**src/rtl/bridge_rr_arbiter_pkg.sv**
```systemverilog
// Shared types for the bridge command-port arbiter: FSM encodings, the
// pending-slot record and a small modulo helper used by the picker and the FSM.
package bridge_rr_arbiter_pkg;

  localparam int SLOT_ADDR_W = 8;
  localparam int SLOT_DATA_W = 32;

  typedef enum logic [2:0] {
    AXI_IDLE,
    AXI_AW_W,
    AXI_B,
    AXI_AR,
    AXI_R
  } axi_stage_e;

  typedef enum logic [1:0] {
    ARB_IDLE,
    ARB_ISSUE,
    ARB_WAIT,
    ARB_RESP
  } arb_state_e;

  typedef struct packed {
    logic                   r_wb;
    logic [SLOT_ADDR_W-1:0] addr;
    logic [SLOT_DATA_W-1:0] data_w;
  } slot_t;

  // Single-step wrap: callers never pass more than 2*n-1.
  function automatic int rr_wrap(input int v, input int n);
    return (v >= n) ? (v - n) : v;
  endfunction

endpackage

```
**src/rtl/bridge_rr_arbiter_rr_pick.sv**
```systemverilog
// Combinational round-robin picker: first set bit of i_pending at or above
// i_rr_ptr, wrapping modulo NUM_REQ.
module bridge_rr_arbiter_rr_pick
  import bridge_rr_arbiter_pkg::*;
#(
  parameter int NUM_REQ = 4,
  parameter int IDX_W   = 2
) (
  input  logic [NUM_REQ-1:0] i_pending,
  input  logic [IDX_W-1:0]   i_rr_ptr,
  output logic [IDX_W-1:0]   o_grant,
  output logic               o_found
);

  // Scan from the farthest candidate back to rr_ptr so the nearest one wins.
  always_comb begin
    o_grant = '0;
    o_found = 1'b0;
    for (int k = NUM_REQ - 1; k >= 0; k--) begin
      if (i_pending[IDX_W'(rr_wrap(int'(i_rr_ptr) + k, NUM_REQ))]) begin
        o_grant = IDX_W'(rr_wrap(int'(i_rr_ptr) + k, NUM_REQ));
        o_found = 1'b1;
      end
    end
  end

endmodule

```
**src/rtl/bridge_rr_arbiter.sv**
```systemverilog
// Round-robin sharing of the bridge command port among NUM_REQ requesters,
// one outstanding bridge transaction at a time.
//   state | meaning
//   IDLE  | pick next pending slot from rr_ptr
//   ISSUE | C_in_valid pulse with the granted slot's command
//   WAIT  | wait for C_out_valid, latch C_data_r
//   RESP  | rsp_valid to owner, free slot, advance rr_ptr
module bridge_rr_arbiter
  import bridge_rr_arbiter_pkg::*;
#(
  parameter int NUM_REQ = 4,
  parameter int ADDR_W  = SLOT_ADDR_W,
  parameter int DATA_W  = SLOT_DATA_W
) (
  input  logic                      clk,
  input  logic                      rst_n,
  input  logic [NUM_REQ-1:0]        req_valid,
  input  logic [NUM_REQ-1:0]        req_r_wb,
  input  logic [NUM_REQ*ADDR_W-1:0] req_addr,
  input  logic [NUM_REQ*DATA_W-1:0] req_data_w,
  output logic [NUM_REQ-1:0]        req_busy,
  output logic [NUM_REQ-1:0]        rsp_valid,
  output logic [DATA_W-1:0]         rsp_data,
  output logic                      C_in_valid,
  output logic                      C_r_wb,
  output logic [ADDR_W-1:0]         C_addr,
  output logic [DATA_W-1:0]         C_data_w,
  input  logic                      C_out_valid,
  input  logic [DATA_W-1:0]         C_data_r
);

  localparam int IDX_W = (NUM_REQ > 1) ? $clog2(NUM_REQ) : 1;

  arb_state_e         r_state;
  slot_t              r_slot [NUM_REQ];
  logic [NUM_REQ-1:0] r_busy;
  logic [IDX_W-1:0]   r_grant;
  logic [IDX_W-1:0]   r_rr_ptr;
  logic [IDX_W-1:0]   w_grant;
  logic               w_found;

  assign req_busy = r_busy;

  // Picking only happens in IDLE, when nothing is in flight, so every busy
  // slot is a pending one.
  bridge_rr_arbiter_rr_pick #(
    .NUM_REQ (NUM_REQ),
    .IDX_W   (IDX_W)
  ) u_pick (
    .i_pending (r_busy),
    .i_rr_ptr  (r_rr_ptr),
    .o_grant   (w_grant),
    .o_found   (w_found)
  );

  always_ff @(posedge clk or negedge rst_n) begin
    if (!rst_n) begin
      r_state    <= ARB_IDLE;
      r_busy     <= '0;
      r_grant    <= '0;
      r_rr_ptr   <= '0;
      rsp_valid  <= '0;
      rsp_data   <= '0;
      C_in_valid <= 1'b0;
      C_r_wb     <= 1'b0;
      C_addr     <= '0;
      C_data_w   <= '0;
      for (int i = 0; i < NUM_REQ; i++) begin
        r_slot[i] <= '0;
      end
    end else begin
      C_in_valid <= 1'b0;
      rsp_valid  <= '0;

      for (int i = 0; i < NUM_REQ; i++) begin
        if (req_valid[i] && !r_busy[i]) begin
          r_busy[i]        <= 1'b1;
          r_slot[i].r_wb   <= req_r_wb[i];
          r_slot[i].addr   <= req_addr[i*ADDR_W +: ADDR_W];
          r_slot[i].data_w <= req_data_w[i*DATA_W +: DATA_W];
        end
      end

      case (r_state)
        ARB_IDLE: begin
          if (w_found) begin
            r_grant    <= w_grant;
            C_in_valid <= 1'b1;
            C_r_wb     <= r_slot[w_grant].r_wb;
            C_addr     <= r_slot[w_grant].addr;
            C_data_w   <= r_slot[w_grant].data_w;
            r_state    <= ARB_ISSUE;
          end
        end
        ARB_ISSUE: r_state <= ARB_WAIT;
        ARB_WAIT: begin
          if (C_out_valid) begin
            rsp_data           <= C_data_r;
            rsp_valid[r_grant] <= 1'b1;
            r_state            <= ARB_RESP;
          end
        end
        ARB_RESP: begin
          r_busy[r_grant] <= 1'b0;
          r_rr_ptr        <= IDX_W'(rr_wrap(int'(r_grant) + 1, NUM_REQ));
          r_state         <= ARB_IDLE;
        end
        default: r_state <= ARB_IDLE;
      endcase
    end
  end

endmodule

```
**config.mk**
```make
export PLATFORM = ihp-sg13g2
export DESIGN_NAME = bridge_rr_arbiter
export DESIGN_NICKNAME = d
export VERILOG_FILES = /design/src/rtl/bridge_rr_arbiter_pkg.sv /design/src/rtl/bridge_rr_arbiter_rr_pick.sv /design/src/rtl/bridge_rr_arbiter.sv
export SDC_FILE = /design/constraint.sdc
export NUM_CORES = 1
export LEC_CHECK = 0
export BUFFER_PORTS_ARGS = -buffer_cell sg13g2_buf_2
export CAP_MARGIN = 40
export CORE_UTILIZATION = 30
export CTS_CLUSTER_DIAMETER = 200
export CTS_CLUSTER_SIZE = 4
export DETAILED_ROUTE_END_ITERATION = 12
export PLACE_DENSITY = 0.55
export SYNTH_ARGS = -nofsm -noshare
export SYNTH_HDL_FRONTEND = slang
export SYNTH_SLANG_ARGS = --single-unit
```
**constraint.sdc**
```tcl
create_clock -name clk -period 2.9 [get_ports clk]
set_input_delay 0.145 -clock clk [delete_from_list [all_inputs] [get_ports clk]]
set_output_delay 0.145 -clock clk [all_outputs]
set_load 0.01 [all_outputs]
```
==> summary by stage, run 1 <==
Status
The run finished, with violations left. The final reports fail on fanout limit.

Drt
The wire length the detailed router placed on Metal2 is about 30 mm. The first routing iteration left 533 violations. Wire segments on Metal3 add up to around 28 mm in the final route. Dividing the detail-routed wire length by the instance count gives 35.83 um.

The first detailed-routing pass ran for 5 iterations. For this block, the via count after detailed routing is approximately 10k. The count of nets left with antenna violations once routing finished came out at 0.

After detailed routing, the Metal4 layer carries roughly 1.0 mm of wire. In the routed design, unresolved DRC markers number 0. After detailed routing, the total wire length is between 50 and 60 mm. The via-per-instance ratio is slightly above 6.

Setup path
The endpoint identified for the worst register-to-register timing path is C_data_w[17]. The cell that appears most often on the critical path is sg13g2_buf_1. For this run, the slowest stage of the critical path takes between 0.3 and 0.4 ns.

The type of element launching the critical path is a register. The setup path with the least slack is of type reg -> reg. The biggest fanout along the worst timing path is 7.

STA classifies the critical path endpoint as a register. Traced cell by cell, the critical path runs through nor2b_1 -> nand2_1 -> nand3_1 -> buf_1 -> buf_1 -> buf_1 -> nand4_1 -> nand4_1. The cell count of the worst reg-to-reg path is 8.

Setup slack on the worst reg-to-reg path comes out at 0.97 ns. The beginning of the worst register-to-register path is req_busy[0]. The endpoint arrival time on the critical path is between 2 and 2.5 ns. The critical path required time is 3.16 ns. On the critical path, the stage with the largest delay is an instance of sg13g2_nor2b_1.

Final layout
The antenna diode count is 0. Of the cells placed in the final design, the portion with a size suffix greater than 1 is a little under a quarter. The count of non-filler cells in the finished layout is 1649. The final cell utilization of the core is 43.32%. The growth of design area from synthesis to finish is 43.19%. For this run, the post-layout net count is 1853.

The final-layout fill cell count is 4138.

Clock tree
Clock tree synthesis inserted a total of 80 buffers. Clock tree synthesis found a total of 252 sinks. The CTS tree is done. The later pin in the worst-skew pair is clocked with a latency of 0.40 ns. The clock tree synthesis step divided the H-tree into 4 levels.

Clock tree synthesis selected as its root buffer the cell sg13g2_buf_8. The number of setup buffers added after CTS is 0. The number of buffers between clock root and the deepest sink is 3. Clock-pin slew was measured on the worst setup and hold paths at 0.02 ns.

Yosys
The top cell type by area accounts for a little under three fifths of the synthesized area. Among all flip-flop cells after synthesis, the most frequent one is sg13g2_dfrbpq_1. For this run, the number of Yosys warnings is 1. For this run, the register share of the synthesized area comes to 56.36%. The cell accounting for the most synthesized area is sg13g2_dfrbpq_1. Counting every instance in the synthesized netlist gives just over 1k.

The post-synthesis cell type count is 32. After synthesis the cells add up to 21900 um^2. Ranked by total cell area, the synthesized netlist is headed by sg13g2_dfrbpq_1 (56%), sg13g2_mux2_1 (16%), sg13g2_nand4_1 (8.2%). The average footprint of a synthesized cell is roughly 22 um^2. The post-synthesis sequential element count is around 250.

The number of nets in the synthesized netlist is 1221.

Timing
The final number of setup-violating endpoints is 0. Summed over all failing endpoints, the final setup total negative slack is 0 ns. The worst clock skew is 0.006716 ns. Setup repair after global routing left no endpoint under its margin. Of the available clock period, the critical path in the final layout requires 66.67%. The final critical path time including I/O delays and setup is 1.933 ns. The maximum frequency from static timing analysis is 517.2 MHz. The count of final hold-check violations is 0. The slew at the pin with the worst max-slew slack is 0.5933 ns. The max-slew headroom at the worst pin is 76.34%.

The number of max-fanout violations in the final report is 1. The final count of pins violating max slew is 0.

Floorplanning
The placeable core region is ~72000 um^2. The die is 305.2 um wide. The starting density of the core is a little under a third.

The die is ~310 um tall. For this design the top-level I/O count stands at 285. The die footprint is 93150 um^2. The floorplan has 71 rows. The flow inserted 0 tap cells.

Global routing
The sum of overflow across all layers after global routing is 0. The first global-routing pass estimated about 86 mm of wire. The number of global-route vias before repair is 10.97k. The number of antenna violations at the first check in global routing is 0. The total routing resource utilization after global routing is 8.196%.

Entering global routing, the biggest net connects 17 pins.

Placed design
The half-perimeter wire length after detailed placement is 43.64 mm. The number of cells after detailed placement is 1368. At the end of routability-driven placement, the weighted congestion stood at 0.5326. The number of port buffers is 284.

Min path
The class of the most critical hold timing path is in -> reg. The hold path startpoint is C_out_valid. The path with the worst hold slack has its endpoint at rsp_data[15]. The worst hold path passes through 3 cells.

Power
The power consumption is 17.70 mW. Summed over all cells, the static leakage comes to 2866 nW. VDD sags by at most 0.01092 V. Dividing total power by cell area gives a power density of 564.5 nW/um^2.

Flow run
The number of max-cap violations is 0.
## state kept, by name, indices dropped and copies added (netlist names)
name,cells
C_addr,8
C_data_w,32
C_in_valid,1
C_r_wb,1
r_grant,2
r_rr_ptr,2
r_slot,164
r_state,2
req_busy,4
rsp_data,32
rsp_valid,4
## layout by cell type, fill, tap and decap left out, types with 47 or more instances in the layout
cell type | Yosys | routed
sg13g2_buf_1 | 58 | 161
sg13g2_buf_16 | 8 | 80
sg13g2_buf_2 | 26 | 293
sg13g2_dfrbpq_1 | 252 | 252
sg13g2_dlygate4sd3_1 | 0 | 200
sg13g2_mux2_1 | 197 | 197
sg13g2_nand2_1 | 85 | 85
sg13g2_nand4_1 | 164 | 164
sg13g2_nor2_1 | 47 | 47
sg13g2_nor2b_1 | 47 | 47
## cell usage after synthesis, types with 7 or more instances
| cell | n |
|---|---|
| sg13g2_a221oi_1 | 42 |
| sg13g2_nand2_1 | 85 |
| sg13g2_buf_8 | 10 |
| sg13g2_mux2_1 | 197 |
| sg13g2_buf_2 | 26 |
| sg13g2_nor2b_1 | 47 |
| sg13g2_nand4_1 | 164 |
| sg13g2_a21o_1 | 42 |
| sg13g2_buf_1 | 58 |
| sg13g2_inv_1 | 7 |
| sg13g2_buf_16 | 8 |
| sg13g2_nor2_1 | 47 |
| sg13g2_dfrbpq_1 | 252 |
## routing by layer
metal / vias to the layer above / global-route usage, % / share of wire, %
Metal3: 154 / 14.19 / 48
Metal5: - / 0 / 0
Metal2: 4813 / 18.94 / 50
Metal1: 5235 / - / -
Metal4: 0 / 0.06850 / 1.7
## per-stage QoR
step	worst slack [ns]	hold WS (ns)	area (um^2)
2_1_floorplan	1.666	0.2420	21900
3_3_place_gp	1.085	0.2799	24450
3_5_place_dp	1.003	0.2841	24450
4_1_cts	0.9651	0.06022	31360
5_1_grt	0.8223	0.08564	31360
6_report	0.9666	0.1060	31360
## worst max-delay path, delay by kind of cell, from the launching register on
kind | cells | cell delay [ns]
buffers and inverters | 3 | 0.59
flip-flops | 1 | 0.27
AND/OR/NAND/NOR | 5 | 0.95
## kinds of logic after synthesis
| family | after synthesis | synth area share [%] |
|---|---|---|
| AOI/OAI and AO/OA | 94 | 5.666 |
| DFF | 252 | 56.36 |
| and+or+nand+nor | 359 | 15.28 |
| xor gates and xnor gates | 1 | 0.06627 |
| muxes | 198 | 16.41 |
| buffers and inverters | 114 | 6.221 |
## power breakdown
part	switching (mW)	total, mW	internal [mW]
combinational	2.24	4.40	2.16
clock	1.46	5.48	4.02
sequential	0.769	7.83	7.06
## final cells by class
| class | count | area [um^2] | area share (%) |
|---|---|---|---|
| clock buffer | 81 | 3652 | 11.65 |
| inverter | 8 | 48.99 | 0.1562 |
| timing repair buffer | 656 | 7122 | 22.71 |
| sequential | 252 | 12350 | 39.36 |
| multi-input combinational | 652 | 8196 | 26.13 |
## how the worst max path moves through the flow
stage	start	to	slack, ns
4_1_cts	req_busy[0]	C_data_w[17]	0.97
5_1_grt	req_busy[0]	C_data_w[17]	0.82
6_report	req_busy[0]	C_data_w[17]	0.97
3_5_place_dp	req_busy[0]	C_data_w[17]	1.00
2_1_floorplan	req_busy[1]	C_addr[0]	1.67
3_3_place_gp	req_busy[0]	C_data_w[16]	1.09
## timing repair
| item | in CTS | in global routing |
|---|---|---|
| hold endpoints to repair | 200 | 0 |
| hold buffers | 200 | 0 |
| resized for setup | 0 | 0 |
Note: power is estimated with default switching activity, not from simulation.
==> run 2, diff against run 1 <==
- clock period: 2.9 -> 1.91 ns (I/O delays scaled with it)
==> summary by stage, run 2 (synthesized netlist as in run 1, its figures left out) <==
Floorplanning
The placeable core region is 72400 um^2 (unchanged). The top-level port count came to 285 (unchanged). The die footprint came to 93150 um^2 (unchanged). The die extent in x is 305.2 um (unchanged). The number of rows created at floorplan is 71 (unchanged). The starting density of the core was 30.25% (unchanged). The die extent in y is 305.2 um (unchanged). The number of well taps is 0 (unchanged).

Min path
The class of the most critical hold timing path is in -> async.

Placed design
The number of cells after detailed placement is 1388 (+1.5%). The placed standard-cell area is 24680 um^2 (+0.94%). The half-perimeter wire length after detailed placement is 44.86 mm (+2.8%). The routability congestion estimate is 0.5296 (-0.56%). The post-place setup slack is 0.2597 ns (-0.7433 ns). The number of port buffers is 284 (unchanged).

Timing
The worst hold slack across all endpoints is 0.1437 ns (+0.03763 ns). The share of the clock period used by the worst path is 87.21% (+21 points). The maximum frequency from static timing analysis is 600.4 MHz (+16%). The sum of negative setup slack came to 0 ns (unchanged).

The slew at the pin with the worst max-slew slack was 0.3598 ns (-0.2336 ns). The final critical path time including I/O delays and setup came to 1.666 ns (-0.2677 ns). The worst clock skew is 0.01185 ns (+0.005135 ns). The final count of pins violating max slew is 0 (unchanged).

The final number of setup-violating endpoints is 0 (unchanged). The count of final hold-check violations is 0 (unchanged). The max-slew headroom at the worst pin was 85.65% (+9.3 points). The number of max-fanout violations in the final report is 1 (unchanged).

The least setup slack across all paths after layout was 0.2443 ns (-0.7223 ns). Setup repair after global routing left no endpoint under its margin.

Setup path
The biggest fanout along the worst timing path came to 8 (+1). The critical path buffer and inverter count is 3 (unchanged). The slowest stage of the critical path belongs to the cell sg13g2_mux2_2. The beginning of the worst register-to-register path is r_rr_ptr[1]. The endpoint arrival time on the critical path is 1.92 ns (-0.28 ns).

The critical path required time came to 2.16 ns (-1.00 ns). Tracing the worst setup path back leads to its startpoint at r_rr_ptr[1]. The kind of cell adding the most delay to the critical path is buffers and inverters.

STA classifies the critical path startpoint as a register. STA classifies the critical path endpoint as a register. The type of the worst setup path is reg -> reg. Walking the worst path, the cells encountered are mux2_2 -> nand2b_2 -> buf_2 -> buf_1 -> buf_1 -> nand4_1 -> a21o_1 -> nand4_1. The worst stage delay on the critical path is 0.26 ns (-0.07 ns).

Final layout
The summed area of non-filler cells in the final layout is 31610 um^2 (+0.79%). The largest registers in the layout are r_slot x164, C_data_w x32, rsp_data x32. The net total in the final layout is 1874 (+1.1%). The layout cell share with drive strength beyond 1 is 23.65% (+0.43 points). Leaving out fill and tap cells, the most frequent cells in the layout are sg13g2_buf_2 (300), sg13g2_dfrbpq_1 (252), sg13g2_dlygate4sd3_1 (201). The antenna diode count is 0 (unchanged). The most common cell after layout, fill and taps aside is sg13g2_buf_2.

From synthesis to final layout, the design area changed by 44.32%. The count of non-filler cells in the finished layout came to 1670 (+1.3%). The flip-flop count of the largest register after layout is 164 (unchanged). The final cell utilization of the core is 43.66% (+0.34 points). The final-layout fill cell count is 4090 (-1.2%). The register with the most flip-flops is r_slot.

Drt
The vias after detailed routing came to 10.38k (+1.7%). The number of design rule violations left after detail routing is 0 (unchanged). The number of optimization iterations in the first detailed-route pass is 4 (-1). The remaining number of nets flagged by the antenna check after routing is 0 (unchanged). The violation count after the first detailed-route iteration is 553 (+3.8%). The via-per-instance ratio is 6.213 (+0.42%). The routed wire length is 59.71 mm (+1.1%). The routed length per instance is 35.76 um (-0.21%).

Clock tree
The register clock-pin slew on the reported worst setup and hold paths is 0.02 ns (about the same). The number of CTS-inserted buffers was 80 (unchanged). The number of buffers between clock root and the deepest sink is 3 (unchanged). The post-CTS setup buffer count came to 0 (unchanged).

The clock network latency to the later pin of the worst-skew pair is 0.40 ns (about the same). The CTS root buffer is sg13g2_buf_8. The CTS tree is done.

The H-tree depth reported by CTS is 4 (unchanged). The clock sink count is 252 (unchanged).

Status
The checks that failed: fanout limit. The run finished, with violations left.

Power
The power consumption was 27.11 mW (+53%). The power per standard cell area is 857.5 nW/um^2 (+52%). The leakage power of the design is 2865 nW (about the same). The worst-case vdd ir drop is 0.02774 V (+150%).

Global routing
The sum of overflow across all layers after global routing came to 0 (unchanged). The global-route wire length before repair is 87.12 mm (+1.1%). The number of antenna violations at the first check in global routing is 0 (unchanged). The largest net degree at the start of global routing was 17 (unchanged). The number of global-route vias before repair is 11.22k (+2.3%). The total routing resource utilization after global routing was 8.239% (+0.043 points).

Flow run
The number of max-cap violations is 0 (unchanged).
run 2: cell types whose count changed in the layout (fill, tap and decap cells not counted), sizes merged:
cell         change
buf             +20
dlygate4sd3      +1
run 2: repair_timing:
action | in CTS | in global routing
gates resized for setup | 0 | 0
hold buffers | 201 | 0
endpoints found under the hold margin | 205 | 0
run 2: metal layers:
metal | wire, um | vias up | GRT usage, %
Metal2 | 29790 | 4934 | 18.97
Metal1 | - | 5278 | -
Metal5 | 10 | - | 0
Metal3 | 29050 | 161 | 14.37
Metal4 | 865 | 2 | 0
run 2: worst paths after layout:
check | end | slack (ns) | cells after the start
worst max-delay path | C_data_w[26] | 0.24 | 8
worst min-delay path | r_slot[109] | 0.14 | 2
worst max register to register | C_data_w[26] | 0.24 | 8
worst min register to register | r_state[1] | 0.30 | 1
max in group asynchronous | r_slot[61] | 1.28 | 4
min in group clk | r_slot[155] | 0.25 | 3
run 2: area by class of cell:
class	instances	area (um^2)	area share [%]
flip-flops and latches	252	12350	39.05
multi-input cells	652	8196	25.93
repair buffers	677	7368	23.31
clock buffers	81	3652	11.55
inverters	8	48.99	0.1550
run 2: worst register-to-register path: stages, from the launching register on:
cell and delay, ns:
sg13g2_dfrbpq_1 0.25, sg13g2_mux2_2 0.26, sg13g2_nand2b_2 0.20, sg13g2_buf_2 0.17
sg13g2_buf_1 0.13, sg13g2_buf_1 0.19, sg13g2_nand4_1 0.10, sg13g2_a21o_1 0.12
sg13g2_nand4_1 0.10
run 2: power by group:
| group | total, mW | switching [mW] | internal, mW |
|---|---|---|---|
| logic | 6.86 | 3.46 | 3.40 |
| registers | 11.9 | 1.19 | 10.7 |
| clock network | 8.34 | 2.24 | 6.10 |
| total | 27.1 | 6.90 | 20.2 |
==> run 3, diff against run 2 <==
- CAP_MARGIN: 40 -> unset
- REMOVE_ABC_BUFFERS: unset -> 1
- TNS_END_PERCENT: unset -> 5
==> summary by stage, run 3 (synthesized netlist as in run 1, its figures left out) <==
Status
The run finished, with violations left. The final reports fail on fanout limit.

Final layout
The top cell types in the final layout, fill and taps aside, are sg13g2_buf_2 (300), sg13g2_dfrbpq_1 (252), sg13g2_dlygate4sd3_1 (201). r_slot holds more flip-flops than any other register. The growth of design area from synthesis to finish was 44.34% (about the same). The antenna diode count is 0 (unchanged). The flip-flop count of the largest register after layout is 164 (unchanged).

The layout cell share with drive strength beyond 1 is 23.55% (-0.10 points). In the final layout, the registers with the most flip-flops are r_slot x164, C_data_w x32, rsp_data x32. The count of non-filler cells in the finished layout is 1673 (+0.18%). The net total in the final layout was 1877 (+0.16%). The most common cell after layout, fill and taps aside is sg13g2_buf_2.

Floorplanning
The placeable core region is 72400 um^2 (unchanged). The top-level port count is 285 (unchanged). The number of well taps is 0 (unchanged). The starting density of the core is 30.25% (unchanged).

The die footprint is 93150 um^2 (unchanged). The die extent in y is 305.2 um (unchanged). The die extent in x is 305.2 um (unchanged). The number of rows created at floorplan came to 71 (unchanged).

Global routing
The global-route wire length before repair is 88.91 mm (+2.1%). The number of global-route vias before repair is 11.10k (-1.0%). The largest net degree at the start of global routing came to 17 (unchanged). The number of antenna violations at the first check in global routing is 0 (unchanged).

The total routing resource utilization after global routing is 8.480% (+0.24 points). The sum of overflow across all layers after global routing was 0 (unchanged).

Power
The combinational fraction of design power was 25.6% (+0.3 points). The power consumption is 27.08 mW (about the same). The sequential fraction of design power was 43.7% (-0.2 points). The power per standard cell area is 856.7 nW/um^2 (-0.10%). The worst-case vdd ir drop is 0.01193 V (-57%). The cell internal power dissipation is 20.20 mW (about the same). The leakage power of the design is 2870 nW (+0.18%). The switching share of power is 25.42% (about the same). The clock network power share is 30.7% (about the same). The power dissipated by switching net loads is 6.885 mW (-0.15%).

Drt
The via-per-instance ratio is 6.201 (-0.18%). The routed length per instance was 36.66 um (+2.5%). The routed wire length was 61.34 mm (+2.7%).

The number of optimization iterations in the first detailed-route pass is 5 (+1). The remaining number of nets flagged by the antenna check after routing is 0 (unchanged). The vias after detailed routing was 10.38k (unchanged). The violation count after the first detailed-route iteration is 653 (+18%). The number of design rule violations left after detail routing is 0 (unchanged).

Setup path
The setup path with the least slack is of type reg -> reg. The slowest stage of the critical path belongs to the cell sg13g2_buf_1. The critical path required time is 2.18 ns (+0.02 ns). The worst stage delay on the critical path is 0.27 ns (about the same). Traced cell by cell, the critical path runs through buf_1 -> a221oi_1 -> or2_1 -> buf_1 -> buf_1 -> nand4_1 -> nand4_1. The type of element launching the critical path is a register. The worst setup path is captured at a register. The biggest fanout along the worst timing path came to 8 (unchanged).

Among the stages of the critical path, the cell type that occurs most often is sg13g2_buf_1. The endpoint arrival time on the critical path is 1.89 ns (-0.03 ns).

Timing
The final count of pins violating max slew is 0 (unchanged). The count of final hold-check violations was 0 (unchanged). The final number of setup-violating endpoints is 0 (unchanged).

The max-slew headroom at the worst pin came to 85.29% (-0.36 points). The number of max-fanout violations in the final report is 1 (unchanged). The final critical path time including I/O delays and setup is 1.620 ns (-0.04565 ns).

Setup repair after global routing left no endpoint under its margin. The maximum frequency from static timing analysis was 617.3 MHz (+2.8%). The slew at the pin with the worst max-slew slack is 0.3688 ns (+0.009048 ns). The worst clock skew is 0.006892 ns (-0.004958 ns).

The sum of negative setup slack was 0 ns (unchanged). The share of the clock period used by the worst path was 84.82% (-2.4 points). The worst hold slack across all endpoints is 0.1694 ns (+0.02580 ns).

Clock tree
TritonCTS built the clock tree. The post-CTS setup buffer count is 0 (unchanged). The number of hold-repair buffers added at the cts stage is 201 (unchanged). The post-cts repair resize count is 0 (unchanged).

The number of buffers between clock root and the deepest sink came to 3 (unchanged). The H-tree depth reported by CTS came to 4 (unchanged). The clock network latency to the later pin of the worst-skew pair is 0.40 ns (about the same). CTS placed an instance of sg13g2_buf_8 at the clock tree root. The number of CTS-inserted buffers is 80 (unchanged). The register clock-pin slew on the reported worst setup and hold paths was 0.02 ns (about the same). The clock sink count is 252 (unchanged).

Placed design
The routability congestion estimate came to 0.5377 (+1.5%). The half-perimeter wire length after detailed placement is 45.08 mm (+0.49%). The number of port buffers is 284 (unchanged). The number of cells after detailed placement was 1391 (+0.22%).

Flow run
The number of max-cap violations is 0 (unchanged).

Min path
The path class of the tightest hold or removal check is in -> async.
==> run 3: power groups by stage <==
stage | clock network (mW) | logic (mW) | registers, mW
after floorplan | 0 | 3.88 | 11.6
after global placement | 0 | 6.56 | 11.8
after detailed placement | 0 | 6.64 | 11.9
after CTS | 8.38 | 6.93 | 11.8
after global routing | 8.65 | 7.61 | 12.0
final | 8.32 | 6.94 | 11.8
==> run 3: stage by stage <==
| step | utilization, % | area [um^2] | setup WS (ns) |
|---|---|---|---|
| floorplan | - | 20590 | -1.373 |
| global placement | 34.09 | 24680 | 0.3145 |
| detailed placement | 34.09 | 24680 | 0.3172 |
| CTS | 43.67 | 31620 | 0.2854 |
| global route | 43.67 | 31620 | 0.1520 |
| finish | 43.67 | 31620 | 0.2900 |
==> run 3: area by class of cell <==
class                      instances  area (um^2)
sequential                       252        12350
clock buffer                      81         3652
inverter                           8        48.99
multi-input combinational        652         8196
fill                            4054        40780
timing repair buffer             680         7374
==> run 3: final timing paths <==
path	slack [ns]	cells past startpoint	endpoint	startpoint
worst max-delay path	0.29	7	C_data_w[10]	req_busy[2]
worst min register to register	0.28	1	r_state[1]	r_state[0]
worst min-delay path	0.17	2	C_data_w[0]	rst_n
max in group asynchronous	1.23	5	r_slot[119]	rst_n
worst max register to register	0.29	7	C_data_w[10]	req_busy[2]
min in group clk	0.25	3	r_slot[149]	req_data_w[26]
==> run 3: metal layers <==
metal	GRT usage (%)	up-vias	part of all wire [%]	wire [um]
Metal1	-	5271	-	-
Metal2	19.28	4882	49	29880
Metal3	14.86	218	49	30050
Metal4	0.1553	4	2.3	1405
Metal5	0	-	0.013	8
==> run 3: critical path, delay by kind of cell, from the launching register on <==
kind | cells | cell delay, ns
buf+inv | 3 | 0.67
compound gates | 1 | 0.20
flops | 1 | 0.20
simple gates | 3 | 0.40
